$ cat src/rtl/gf2mz_loader.sv
// Serial-to-word loader for the GF(2^m)[z] multiplier: packs d coefficients per
// RAM word (slot 0 in the MSBs), zero-pads the tail word and pulses done.
module gf2mz_loader #(
  parameter int unsigned n = 47,
  parameter int unsigned m = 79,
  parameter int unsigned d = 3,
  localparam int unsigned WIDTH = m * d,
  localparam int unsigned DEPTH = (n + d - 1) / d,
  localparam int unsigned AW = (DEPTH > 1) ? $clog2(DEPTH) : 1
) (
  input  logic             clk,
  input  logic             rst_b,
  input  logic             start,
  input  logic             in_valid,
  output logic             in_ready,
  input  logic [m-1:0]     in_data,
  output logic             mem_we,
  output logic [AW-1:0]    mem_addr,
  output logic [WIDTH-1:0] mem_do,
  output logic             busy,
  output logic             done
);

  localparam int unsigned CW = $clog2(n + 1);
  localparam int unsigned SW = (d > 1) ? $clog2(d) : 1;

  typedef enum logic [1:0] {IDLE, LOAD, WRITE_LAST, DONE} state_t;

  state_t            state_q, state_d;
  logic [CW-1:0]     coef_q, coef_d;
  logic [SW-1:0]     slot_q, slot_d;
  logic [AW-1:0]     word_q, word_d;
  logic [WIDTH-1:0]  pack_q, pack_d;
  logic              in_ready_d, mem_we_d, busy_d, done_d;
  logic [AW-1:0]     mem_addr_d;
  logic [WIDTH-1:0]  mem_do_d;
  logic [WIDTH-1:0]  filled;
  logic              accept, last_beat, slot_full;

  assign accept    = in_valid & in_ready;
  assign last_beat = (coef_q == CW'(n - 1));
  assign slot_full = (slot_q == SW'(d - 1));

  // Pack register with the incoming coefficient dropped into the current slot
  always_comb begin
    filled = pack_q;
    for (int j = 0; j < int'(d); j++) begin
      if (slot_q == SW'(j)) filled[WIDTH-1-j*m -: m] = in_data;
    end
  end

  // Next-state and registered-output logic. The final write (full or padded)
  // is launched on the last accept so done lands two cycles after it.
  always_comb begin
    state_d    = state_q;
    coef_d     = coef_q;
    slot_d     = slot_q;
    word_d     = word_q;
    pack_d     = pack_q;
    in_ready_d = in_ready;
    mem_we_d   = 1'b0;
    mem_addr_d = mem_addr;
    mem_do_d   = mem_do;
    busy_d     = busy;
    done_d     = 1'b0;
    case (state_q)
      IDLE: begin
        in_ready_d = 1'b0;
        busy_d     = 1'b0;
        coef_d     = '0;
        slot_d     = '0;
        word_d     = '0;
        pack_d     = '0;
        // a start coinciding with the done pulse is dropped
        if (start && !done) begin
          state_d    = LOAD;
          in_ready_d = 1'b1;
          busy_d     = 1'b1;
        end
      end
      LOAD: begin
        if (accept) begin
          coef_d = coef_q + CW'(1);
          if (slot_full || last_beat) begin
            mem_we_d   = 1'b1;
            mem_addr_d = word_q;
            mem_do_d   = filled;
            pack_d     = '0;
            slot_d     = '0;
            word_d     = word_q + AW'(1);
          end else begin
            pack_d = filled;
            slot_d = slot_q + SW'(1);
          end
          if (last_beat) begin
            in_ready_d = 1'b0;
            state_d    = slot_full ? DONE : WRITE_LAST;
          end
        end
      end
      WRITE_LAST, DONE: begin
        done_d  = 1'b1;
        busy_d  = 1'b0;
        state_d = IDLE;
      end
      default: state_d = IDLE;
    endcase
  end

  always_ff @(posedge clk or negedge rst_b) begin
    if (!rst_b) begin
      state_q  <= IDLE;
      coef_q   <= '0;
      slot_q   <= '0;
      word_q   <= '0;
      pack_q   <= '0;
      in_ready <= 1'b0;
      mem_we   <= 1'b0;
      mem_addr <= '0;
      mem_do   <= '0;
      busy     <= 1'b0;
      done     <= 1'b0;
    end else begin
      state_q  <= state_d;
      coef_q   <= coef_d;
      slot_q   <= slot_d;
      word_q   <= word_d;
      pack_q   <= pack_d;
      in_ready <= in_ready_d;
      mem_we   <= mem_we_d;
      mem_addr <= mem_addr_d;
      mem_do   <= mem_do_d;
      busy     <= busy_d;
      done     <= done_d;
    end
  end

endmodule

$ cat config.mk
export PLATFORM = asap7
export DESIGN_NAME = gf2mz_loader
export DESIGN_NICKNAME = d
export VERILOG_FILES = /design/src/rtl/gf2mz_loader.sv
export SDC_FILE = /design/constraint.sdc
export NUM_CORES = 1
export LEC_CHECK = 0
export ABC_CLOCK_PERIOD_IN_PS = 575
export BUFFER_PORTS_ARGS = -buffer_cell BUFx4_ASAP7_75t_R
export CAP_MARGIN = 0
export CELL_PAD_IN_SITES_DETAIL_PLACEMENT = 1
export CELL_PAD_IN_SITES_GLOBAL_PLACEMENT = 2
export CORE_ASPECT_RATIO = 0.8
export CORE_MARGIN = 3
export CORE_UTILIZATION = 41
export CORNER = WC
export CTS_BUF_LIST = BUFx2_ASAP7_75t_R BUFx4_ASAP7_75t_R BUFx8_ASAP7_75t_R
export DETAILED_ROUTE_END_ITERATION = 7
export PLACE_DENSITY = 0.84
export SLEW_MARGIN = 20
export SYNTH_ARGS = -nofsm -noshare
export SYNTH_HDL_FRONTEND = slang
export SYNTH_SLANG_ARGS = --single-unit
$ cat constraint.sdc
# times in ps, capacitances in fF
create_clock -name clk -period 575 [get_ports clk]
set_input_delay 28.75 -clock clk [delete_from_list [all_inputs] [get_ports clk]]
set_output_delay 28.75 -clock clk [all_outputs]
set_load 1 [all_outputs]
* Word-level counts from Yosys, hierarchy flattened
Index checks and enable logic that the tools add are counted.
Widths: inputs -> output; s select.
** Word-level totals
- Register bits :: 496
- Input port bits :: 83
- Output and inout port bits :: 245
- Logic and storage cells :: 66
** Cells by class
- Eq/ne operators :: 10
- Multiplexer cells :: 28
- Reductions and logical operators :: 13
- Bitwise operators :: 1
- $add $sub $neg :: 3
** Operator list (number)
- $mux 237 :: 2
- $pmux 237 s2 :: 1
- $mux 79 :: 3
- $pmux 6 s2 :: 1
- $reduce_and 3->1 :: 4
- $mux 2 :: 5
- $mux 1 :: 8
- $mux 4 :: 2
- $ne 2x2->1 const B :: 4
- $pmux 4 s2 :: 1
- $add 6x1->6 const B :: 1
- $eq 2x2->1 const B :: 3
- $eq 6x6->1 const B :: 1
- $mux 6 :: 1
- $pmux 2 s3 :: 1
- $add 4x1->4 const B :: 1
- $eq 2x1->1 const B :: 2
- $logic_not 2->1 :: 2
- $pmux 1 s2 :: 2
- $pmux 2 s2 :: 1
- $reduce_bool 2->1 :: 2
- $add 2x1->2 const B :: 1
- $reduce_and 2->1 :: 1
- $reduce_or 2->1 :: 1
- other kinds (4) :: 4

* Depth between registers and ports, before layout
Gate-level depths: netlist of run 1.
- Word-level depth :: 5
- Mapped depth :: 9
- Gate-level depth less buffers :: 6

* Worst setup path after synthesis of run 1
OpenSTA, ideal clock, no wires.
- Path kind :: register to register
- Start point :: register state_q[0]
- End point :: register mem_do[100]
- Slack :: 98.1 ps
- Path buffers :: 3
- Data required time :: 537.2 ps
- Stages on the path, launching flop included :: 8
- Setup time :: 37.8 ps
- Arrival :: 439.1 ps
- Clock period less this slack :: 476.9 ps
- Cells stage by stage :: DFFASRHQNx1 INVx1 AND4x1 OAI21x1 BUFx3 BUFx3 BUFx2 AOI21x1
** Between the ends
- Cells in the longest elaborated chain, start to end :: 2
** Ends and longest elaborated chain
- start: declaration :: RTL line 29 : state_t state_q, state_d;
- start signal: assignment :: RTL line 124 : state_q <= state_d;
- $eq 2x1->1 :: RTL line 66 : case (state_q)
- $reduce_and 3->1 (no source line)
- end signal: assignment :: RTL line 132 : mem_do <= mem_do_d;
- end: declaration :: RTL line 19 : output logic [WIDTH-1:0] mem_do,
Every way passes these cells.
A chain may end at the register's enable or synchronous reset.

* Worst setup path in the final report of run 1
- Start point :: register slot_q[1]
- End point :: register mem_do[137]
** Between the ends
- Cells in the longest elaborated chain, start to end :: 3
- Elaborated cells on any way between the ends :: 5
- Those cells by class :: eq/ne: 2; mux: 1; reduce/logical: 2
** Ends and longest elaborated chain
- start: declaration :: RTL line 31 : logic [SW-1:0] slot_q, slot_d;
- start signal: assignment :: RTL line 126 : slot_q <= slot_d;
- $eq 2x2->1 :: RTL line 42 : assign slot_full = (slot_q == SW'(d - 1));
- $logic_or 1x1->1 :: RTL line 84 : if (slot_full || last_beat) begin
- $reduce_and 3->1 (no source line)
Parallel ways exist; a longest one is shown, timed or not.

==> results of run 1 <==
## cell usage after synthesis
library cell,n
AND2x2_ASAP7_75t_R,6
AND3x1_ASAP7_75t_R,2
AND4x1_ASAP7_75t_R,6
AND5x2_ASAP7_75t_R,1
AO21x1_ASAP7_75t_R,169
AO22x1_ASAP7_75t_R,138
AO22x2_ASAP7_75t_R,20
AO32x1_ASAP7_75t_R,80
AOI21x1_ASAP7_75t_R,238
BUFx2_ASAP7_75t_R,144
BUFx3_ASAP7_75t_R,20
BUFx4f_ASAP7_75t_R,2
BUFx6f_ASAP7_75t_R,4
DFFASRHQNx1_ASAP7_75t_R,496
INVx1_ASAP7_75t_R,492
INVx2_ASAP7_75t_R,1
NAND2x1_ASAP7_75t_R,13
NOR2x1_ASAP7_75t_R,84
NOR3x2_ASAP7_75t_R,1
OA211x2_ASAP7_75t_R,161
OA21x2_ASAP7_75t_R,12
OAI21x1_ASAP7_75t_R,7
OAI22x1_ASAP7_75t_R,1
OR3x1_ASAP7_75t_R,2
OR4x1_ASAP7_75t_R,2
TIEHIx1_ASAP7_75t_R,1
XNOR2x2_ASAP7_75t_R,1
## sequential cells by signal (all words and copies together) (netlist names), 2 cells and up
signal and count:
state_q 2, mem_addr 4, pack_q 237, slot_q 2, coef_q 6, mem_do 237
word_q 4
## cell type report
| cell class | instances | area [um2] |
|---|---|---|
| clock buffers | 94 | 14.5 |
| clock inverters | 7 | 0.408 |
| fillers | 5306 | 361 |
| inverters | 493 | 21.7 |
| multi-input cells | 944 | 105 |
| flip-flops and latches | 496 | 188 |
| well taps | 231 | 6.74 |
| tie cells | 496 | 21.7 |
| repair buffers | 711 | 64.9 |
## where the power goes
group          switching [W]  internal [W]  total [W]
Combinational       0.000678      0.000732    0.00141
Clock               0.000282      0.000370   0.000653
Sequential          0.000219       0.00119    0.00141
Total                0.00118       0.00229    0.00348
## placed cells by master (no fill, tap or decap), drive strengths merged, types with 13 or more instances in the layout
master       n
AO21       169
AO22       158
AO32        80
AOI21      238
BUF        805
DFFASRHQN  496
INV        500
NAND2       13
NOR2        84
OA211      161
TIEHI      496
## path summary, 6_finish.rpt
path	startpoint	slack [ps]	cells after the start	to
min in group clk	in_data[76]	24	5	pack_q[155]$_DFFE_PN0P_
setup / recovery	slot_q[1]$_DFFE_PN0P_	19	6	mem_do[137]$_DFFE_PN0P_
hold / removal	rst_b	19	5	mem_do[93]$_DFFE_PN0P_
max in group asynchronous	rst_b	403	7	mem_do[4]$_DFFE_PN0P_
hold reg to reg	pack_q[17]$_DFFE_PN0P_	81	1	mem_do[17]$_DFFE_PN0P_
setup reg to reg	slot_q[1]$_DFFE_PN0P_	19	6	mem_do[137]$_DFFE_PN0P_
## per-stage QoR
step | util | area (um2) | setup slack (ps) | hold slack (ps)
3_3_place_gp | 0.488 | 382 | 65.0 | 52.0
2_1_floorplan | - | 349 | 98.1 | 0.502
4_1_cts | 0.537 | 421 | 23.1 | 0.188
3_5_place_dp | 0.488 | 382 | 50.5 | 51.5
6_report | 0.540 | 423 | 18.9 | 19.0
5_1_grt | 0.540 | 423 | 1.42 | 13.2
## layer usage
metal | track usage | vias up
M2 | 0.226 | 14594
M4 | 0.0385 | 345
M6 | 0 | 2
M7 | 0 | -
M5 | 0.0261 | 6
M3 | 0.203 | 1953
M1 | - | 8714
## kinds of logic after synthesis
| logic type | synth area share |
|---|---|
| AOI/OAI and AO/OA | 0.287 |
| xor gates and xnor gates | 0.000490 |
| buffers and inverters | 0.106 |
| DFF | 0.574 |
| other | 0.000134 |
| and+or+nand+nor | 0.0329 |
## worst reg2reg max path: stages (launching register included)
cell and delay (ps):
DFFASRHQNx1_ASAP7_75t_R 99, BUFx6f_ASAP7_75t_R 77, BUFx5_ASAP7_75t_R 124, BUFx16f_ASAP7_75t_R 79
AO21x1_ASAP7_75t_R 61, OA211x2_ASAP7_75t_R 57, AOI21x1_ASAP7_75t_R 20
==> metrics, run 1 <==
status=finished clean; final estimated routing congestion in global placement=0.572; share of final-layout standard cells stronger than drive strength 1=0.314; family of cells with the greatest summed delay on the critical path=buffers and inverters; worst endpoint required time=between 600 and 700 ps; Clock H-tree levels=2; wire length on M2=3510 um; total count of max-transition violations in the final report=0; Post-Place Cells=3041; Total Power=0.00348 W; M3 wire len=4850 um; largest fanout on the critical path=93; Crit. End Element=flop; number of clock buffers inserted by TritonCTS=60; part of the cycle the worst path needs=0.967; number of global-route vias before repair=between 20k and 25k; vertical extent of the die=roughly 31 um; Tightest Hold Check Type=in2async; crit path buf inv count=3; Critical Setup Path Class=reg2reg; Hold Fails Final Rpt=0; total length of routed M4 wires=~1400 um; post-route antenna net violation count=0; clk slew on worst S/H paths=roughly 22 ps; Startpoint Class=flop; sequential cell area fraction in the yosys report=0.574; row count=about 90; setup skew after layout=approximately 9.2 ps; achievable frequency=1800 MHz; drt initial violations=between 600 and 700; number of detailed-route iterations in the first pass=4; Placeable Area=783 um2; root buffer cell=BUFx8_ASAP7_75t_R; Finished Layout Cells=~3.5k; clock sink total=a little under 500; placed wire-length estimate after detailed placement=around 6400 um; Layout area overhead=29.1%; power density over the cells=8220 mW/mm2; summed negative setup slack over all endpoints=0 ps; TritonCTS clock tree=built; worst IR drop on VDD=roughly 2.4 mV; slew at the pin closest to its max-slew limit=247 ps; wire length of the first global-routing pass=roughly 15000 um; global-route total usage across every layer=0.101; average detailed-routed wire length per instance=2.92 um; setup repair after global routing missed its margin=false; Remaining DRCs=0; Leakage=approximately 4000 nW; maximum number of buffers from clock root to sink=3; CP arrival=~650 ps; maximum single-stage delay on the critical path=between 90 and 100 ps; highest-delay cell along the critical path=DFFASRHQNx1_ASAP7_75t_R; post-synthesis register bit count=between 400 and 500; Die X-Extent=around 38 um; post-synthesis cell area=327 um2; ranking of synthesized cells by area=DFFASRHQNx1_ASAP7_75t_R, AOI21x1_ASAP7_75t_R, INVx1_ASAP7_75t_R; number of port buffers=327; Vias per Instance=approximately 7.4; CP cell instances=BUFx6f > BUFx5 > BUFx16f > AO21x1 > OA211x2 > AOI21x1; net count of the finished layout=about 3.3k; final setup fails=0; count of vias placed by the detailed router=25.6k; I/O pin cnt=328; pin count of the biggest net entering global routing=94; time the final worst path needs with I/O delays and setup=~560 ps; total number of yosys warnings=1; antenna fix cells=0; die footprint=0.00118 mm2; cells after synthesis=2104; Mean Syn Cell Area=0.156 um2; total of hold buffers inserted after clock tree synthesis=approximately 320; number of buffers inserted to repair setup after CTS=0; worst-case headroom to the max-slew limit=0.228; initial standard-cell utilization of the core=0.418; Max Cap Viol=0; share of the synthesized area in the top cell type=0.574; final routed wirelength across all metal layers=10100 um; largest area contributor in the netlist=DFFASRHQNx1_ASAP7_75t_R; GRT overflow=0; clock network latency to the later pin of the worst-skew pair=132 ps; count of distinct cell types in the synthesized netlist=27
(Power assumes the default switching activity.)
==> run 2: changes to the inputs <==
--- a/config.mk
+++ b/config.mk
@@ -5,7 +5,6 @@
 export SDC_FILE = /design/constraint.sdc
 export NUM_CORES = 1
 export LEC_CHECK = 0
-export ABC_CLOCK_PERIOD_IN_PS = 575
 export BUFFER_PORTS_ARGS = -buffer_cell BUFx4_ASAP7_75t_R
 export CAP_MARGIN = 0
 export CELL_PAD_IN_SITES_DETAIL_PLACEMENT = 1
@@ -16,7 +15,7 @@
 export CORNER = WC
 export CTS_BUF_LIST = BUFx2_ASAP7_75t_R BUFx4_ASAP7_75t_R BUFx8_ASAP7_75t_R
 export DETAILED_ROUTE_END_ITERATION = 7
-export PLACE_DENSITY = 0.84
+export PLACE_DENSITY = 0.92
 export SLEW_MARGIN = 20
 export SYNTH_ARGS = -nofsm -noshare
 export SYNTH_HDL_FRONTEND = slang
==> metrics, run 2 (synthesized netlist as in run 1, its figures left out) <==
largest registers=mem_do: 237 flops, pack_q: 237 flops, coef_q: 6 flops; power density over the cells=roughly 8300 mW/mm2; first element of the critical path=slot_q[1]$_DFFE_PN0P_; clock network latency to the later pin of the worst-skew pair=roughly 130 ps; Register Area=188 um2; Multi-input gate area=105 um2; GRT overflow=0; root buffer cell=BUFx8_ASAP7_75t_R; family of cells with the greatest summed delay on the critical path=buffers and inverters; Leakage=3980 nW; number of global-route vias before repair=~24k; achievable frequency=approximately 1800 MHz; wire length of the first global-routing pass=14900 um; crit path buf inv count=4; Startpoint Class=flop; number of port buffers=approximately 330; vertical extent of the die=31.3 um; final estimated routing congestion in global placement=approximately 0.56; maximum number of buffers from clock root to sink=3; share of final-layout standard cells stronger than drive strength 1=0.318; setup repair after global routing missed its margin=false; worst-case headroom to the max-slew limit=0.229; placed wire-length estimate after detailed placement=6480 um; Placeable Area=a little under 800 um2; antenna fix cells=0; worst endpoint required time=668 ps; row count=just over 90; die footprint=between 0.001 and 0.0015 mm2; worst hold slack=12.5 ps; average detailed-routed wire length per instance=between 2 and 3 um; worst IR drop on VDD=around 2.8 mV; Layout area overhead=30.1%; I/O pin cnt=328; Hold Fails Final Rpt=0; Clock H-tree levels=2; Max Cap Viol=0; number of clock buffers inserted by TritonCTS=60; drt initial violations=approximately 690; Total Power=around 0.0035 W; final routed wirelength across all metal layers=10000 um; global-route total usage across every layer=0.0996; Tightest Hold Check Type=in2async; Vias per Instance=approximately 7.4; post-route antenna net violation count=0; total of fill cells in the finished design=approximately 5.2k; M3 wire len=4780 um; maximum single-stage delay on the critical path=101 ps; slew at the pin closest to its max-slew limit=~250 ps; Remaining DRCs=0; clk slew on worst S/H paths=between 20 and 25 ps; wire length on M2=roughly 3500 um; setup skew after layout=roughly 8.6 ps; pin count of the biggest net entering global routing=95; Crit. End Element=flop; highest-delay cell along the critical path=DFFASRHQNx1_ASAP7_75t_R; count of vias placed by the detailed router=roughly 26k; leading cell types in the layout, fill and taps excluded=DFFASRHQNx1_ASAP7_75t_R, TIEHIx1_ASAP7_75t_R, INVx1_ASAP7_75t_R; summed negative setup slack over all endpoints=0 ps; status=finished clean; CP arrival=around 660 ps; Critical Setup Path Class=reg2reg; clock sink total=just under 500; Reg2Reg Launch Point=slot_q[1]$_DFFE_PN0P_; Die X-Extent=37.6 um; TritonCTS clock tree=built; part of the cycle the worst path needs=0.983; total count of max-transition violations in the final report=0; time the final worst path needs with I/O delays and setup=roughly 570 ps; final setup fails=0; initial standard-cell utilization of the core=0.418; total length of routed M4 wires=around 1400 um; net count of the finished layout=~3.3k; largest fanout on the critical path=roughly 70; number of buffers inserted to repair setup after CTS=0; CP cell instances=BUFx6f > BUFx6f > BUFx16f > BUFx16f > AO21x1 > OA211x2 > AOI21x1; number of detailed-route iterations in the first pass=4
==> run 2: worst paths after layout <==
path | cells after the start | to | slack, ps
worst max-delay path | 7 | mem_do[221]$_DFFE_PN0P_ | 10
worst min-delay path | 5 | mem_do[176]$_DFFE_PN0P_ | 12
max in group asynchronous | 7 | mem_do[17]$_DFFE_PN0P_ | 438
worst min register to register | 1 | mem_do[55]$_DFFE_PN0P_ | 79
worst max register to register | 7 | mem_do[221]$_DFFE_PN0P_ | 10
min in group clk | 5 | state_q[0]$_DFFE_PN0P_ | 14
==> run 2: what timing repair did <==
item / CTS / global route
setup endpoints to repair: 0 / 30
hold endpoints to repair: 461 / 28
hold buffers: 321 / 2
==> run 2: area by class of cell <==
class,instances,area share
Timing Repair Buffer,722,0.158
Sequential cell,496,0.441
Tap cell,231,0.0158
Clock inverter,8,0.00113
Inverter,493,0.0509
Multi-Input combinational cell,944,0.246
Clock buffer,100,0.0360
Tie cell,496,0.0509
==> run 2: metal layers <==
metal,up-vias,share of wire,track usage
M1,8743,-,-
M2,14641,0.34,0.226
M3,2066,0.48,0.199
M4,293,0.14,0.0396
M5,2,0.038,0.0228
M6,0,0,0
M7,-,0,0
==> run 2: report_power, final <==
part	switching (W)	total [W]	internal, W
clock network	0.000286	0.000678	0.000391
registers	0.000216	0.00141	0.00119
logic	0.000681	0.00143	0.000748
==> run 2: per-stage QoR <==
step | std cells | util | setup WS (ps) | cell area, um2
after floorplan | 2599 | - | 98.1 | 349
after CTS | 3473 | 0.539 | 25.3 | 422
after global placement | 3044 | 0.488 | 46.8 | 383
final | 3490 | 0.544 | 9.64 | 426
after detailed placement | 3044 | 0.488 | 36.7 | 383
after global routing | 3490 | 0.544 | 1.96 | 426
==> run 2: worst register-to-register path: cells and delay by family (launching register included) <==
kind	cells	stage delay, ps
DFF	1	101
AOI/OAI and AO/OA	3	154
buffers and inverters	4	273
==> run 3: changes to the inputs <==
--- a/config.mk
+++ b/config.mk
@@ -15,6 +15,8 @@
 export CORNER = WC
 export CTS_BUF_LIST = BUFx2_ASAP7_75t_R BUFx4_ASAP7_75t_R BUFx8_ASAP7_75t_R
 export DETAILED_ROUTE_END_ITERATION = 7
+export GPL_TIMING_DRIVEN = 0
+export MAX_ROUTING_LAYER = M5
 export PLACE_DENSITY = 0.92
 export SLEW_MARGIN = 20
 export SYNTH_ARGS = -nofsm -noshare
==> metrics, run 3 (synthesized netlist as in run 1, its figures left out) <==
internal power summed over all cells=roughly 0.0024 W; Clock H-tree levels=2; placed wire-length estimate after detailed placement=~7400 um; largest registers=mem_do: 237 flops, pack_q: 237 flops, coef_q: 6 flops; final setup fails=0; average detailed-routed wire length per instance=approximately 2.9 um; final routed wirelength across all metal layers=10300 um; maximum single-stage delay on the critical path=roughly 95 ps; number of port buffers=around 330; total count of max-transition violations in the final report=0; status=finished clean; worst IR drop on VDD=~2.8 mV; post-route antenna net violation count=0; maximum number of buffers from clock root to sink=3; share of final-layout standard cells stronger than drive strength 1=0.339; slack of the critical path=around 17 ps; global-route total usage across every layer=0.133; Critical Setup Path Class=reg2reg; root buffer cell=BUFx8_ASAP7_75t_R; vertical extent of the die=between 30 and 40 um; setup skew after layout=9.12 ps; GRT overflow=0; largest fanout on the critical path=10; part of the cycle the worst path needs=0.970; net count of the finished layout=around 3.4k; Combinational Power Share=0.410; Leakage=slightly above 4000 nW; slew at the pin closest to its max-slew limit=around 210 ps; time the final worst path needs with I/O delays and setup=around 560 ps; Die X-Extent=~38 um; clock network latency to the later pin of the worst-skew pair=between 100 and 150 ps; initial standard-cell utilization of the core=0.418; Remaining DRCs=0; Placeable Area=783 um2; Max Cap Viol=0; antenna fix cells=0; row count=a little over 90; pin count of the biggest net entering global routing=85; drt initial violations=between 500 and 600; wire length of the first global-routing pass=about 15000 um; leading cell types in the layout, fill and taps excluded=DFFASRHQNx1_ASAP7_75t_R, TIEHIx1_ASAP7_75t_R, INVx1_ASAP7_75t_R; number of detailed-route iterations in the first pass=4; clk slew on worst S/H paths=between 20 and 25 ps; number of clock buffers inserted by TritonCTS=60; worst-case headroom to the max-slew limit=0.348; Hold Fails Final Rpt=0; CP arrival=slightly below 700 ps; sw power=0.00119 W; utilization of the core after routing=0.551; Crit. End Element=flop; GRT M4 Usage=0.0404; worst hold slack=~3.6 ps; part of the total power dissipated in sequential elements=0.396; achievable frequency=1790 MHz; clock share of power=0.194; TritonCTS clock tree=built; clock sink total=496; final estimated routing congestion in global placement=0.631; proportion of total power due to net switching=0.336; M2 demand-to-capacity share in global routing=0.229; Vias per Instance=~7.2; worst endpoint required time=just under 700 ps; CP cell instances=BUFx6f > NOR2x1 > AND5x2 > NOR3x2 > AO21x1 > BUFx3 > BUFx4f > AO22x2; number of global-route vias before repair=24.2k; count of vias placed by the detailed router=~26k; Layout area overhead=31.9%; pre-CTS setup slack=-33.7 ps; GR Util M3=0.206; Tightest Hold Check Type=in2async; die footprint=between 0.001 and 0.0015 mm2; global-route layer with the greatest usage=M2; Startpoint Class=flop; power density over the cells=roughly 8200 mW/mm2; Total Power=0.00354 W; highest-delay cell along the critical path=AND5x2_ASAP7_75t_R; setup repair after global routing missed its margin=false; I/O pin cnt=approximately 330
==> run 3: final timing paths <==
path                       cells after the start                       to                    from  slack, ps
min                                            5  mem_do[199]$_DFFE_PN0P_                   rst_b          4
max                                            8  pack_q[230]$_DFFE_PN0P_   coef_q[1]$_DFFE_PN0P_         17
max reg2reg                                    8  pack_q[230]$_DFFE_PN0P_   coef_q[1]$_DFFE_PN0P_         17
min reg2reg                                    1   mem_do[56]$_DFFE_PN0P_  pack_q[56]$_DFFE_PN0P_         82
max in group asynchronous                      7    mem_do[7]$_DFFE_PN0P_                   rst_b        298
min in group clk                               5  pack_q[227]$_DFFE_PN0P_             in_data[69]         22
==> run 3: critical path: cells and delay by family, from the launching register on <==
family | cells | cell delay, ps
and+or+nand+nor | 3 | 162
DFF | 1 | 92
AOI/OAI and AO/OA | 2 | 133
buffers and inverters | 3 | 150
==> run 3: routing by layer <==
layer  vias to the layer above  wire, um
M7                           -         0
M6                           0         0
M5                           0       415
M4                         317      1400
M3                        1929      4920
M2                       14679      3570
M1                        8946         -
==> run 3: stage by stage <==
| step | setup TNS, ps | cells | instance area (um2) |
|---|---|---|---|
| floorplan | 0 | 2599 | 349 |
| global placement | -138801 | 3157 | 389 |
| detailed placement | -3002 | 3163 | 392 |
| CTS | 0 | 3586 | 432 |
| global route | 0 | 3591 | 432 |
| finish | 0 | 3591 | 432 |
==> run 3: layout make-up <==
cell class                      count  area [um2]
Fill cell                        5370         351
Sequential cell                   496         188
Tap cell                          231        6.74
Timing Repair Buffer              654        59.6
Tie cell                          496        21.7
Inverter                          493        21.6
Clock buffer                      101        15.7
Buffer                            170        13.2
Clock inverter                      6       0.379
Multi-Input combinational cell    944         105
==> run 3: timing repair <==
action | 4_1_cts | 5_1_grt
setup buffers | 2 | 5
pin swaps | 1 | 1
setup endpoints to repair | 188 | 119
hold buffers | 314 | 0
hold endpoints to repair | 662 | 0
==> run 3: power groups by stage <==
stage | Combinational (W) | Clock [W] | Sequential [W]
floorplan | 0.000824 | 0 | 0.00137
global placement | 0.00134 | 0 | 0.00142
detailed placement | 0.00136 | 0 | 0.00142
CTS | 0.00146 | 0.000690 | 0.00140
global route | 0.00154 | 0.000719 | 0.00142
finish | 0.00145 | 0.000687 | 0.00140
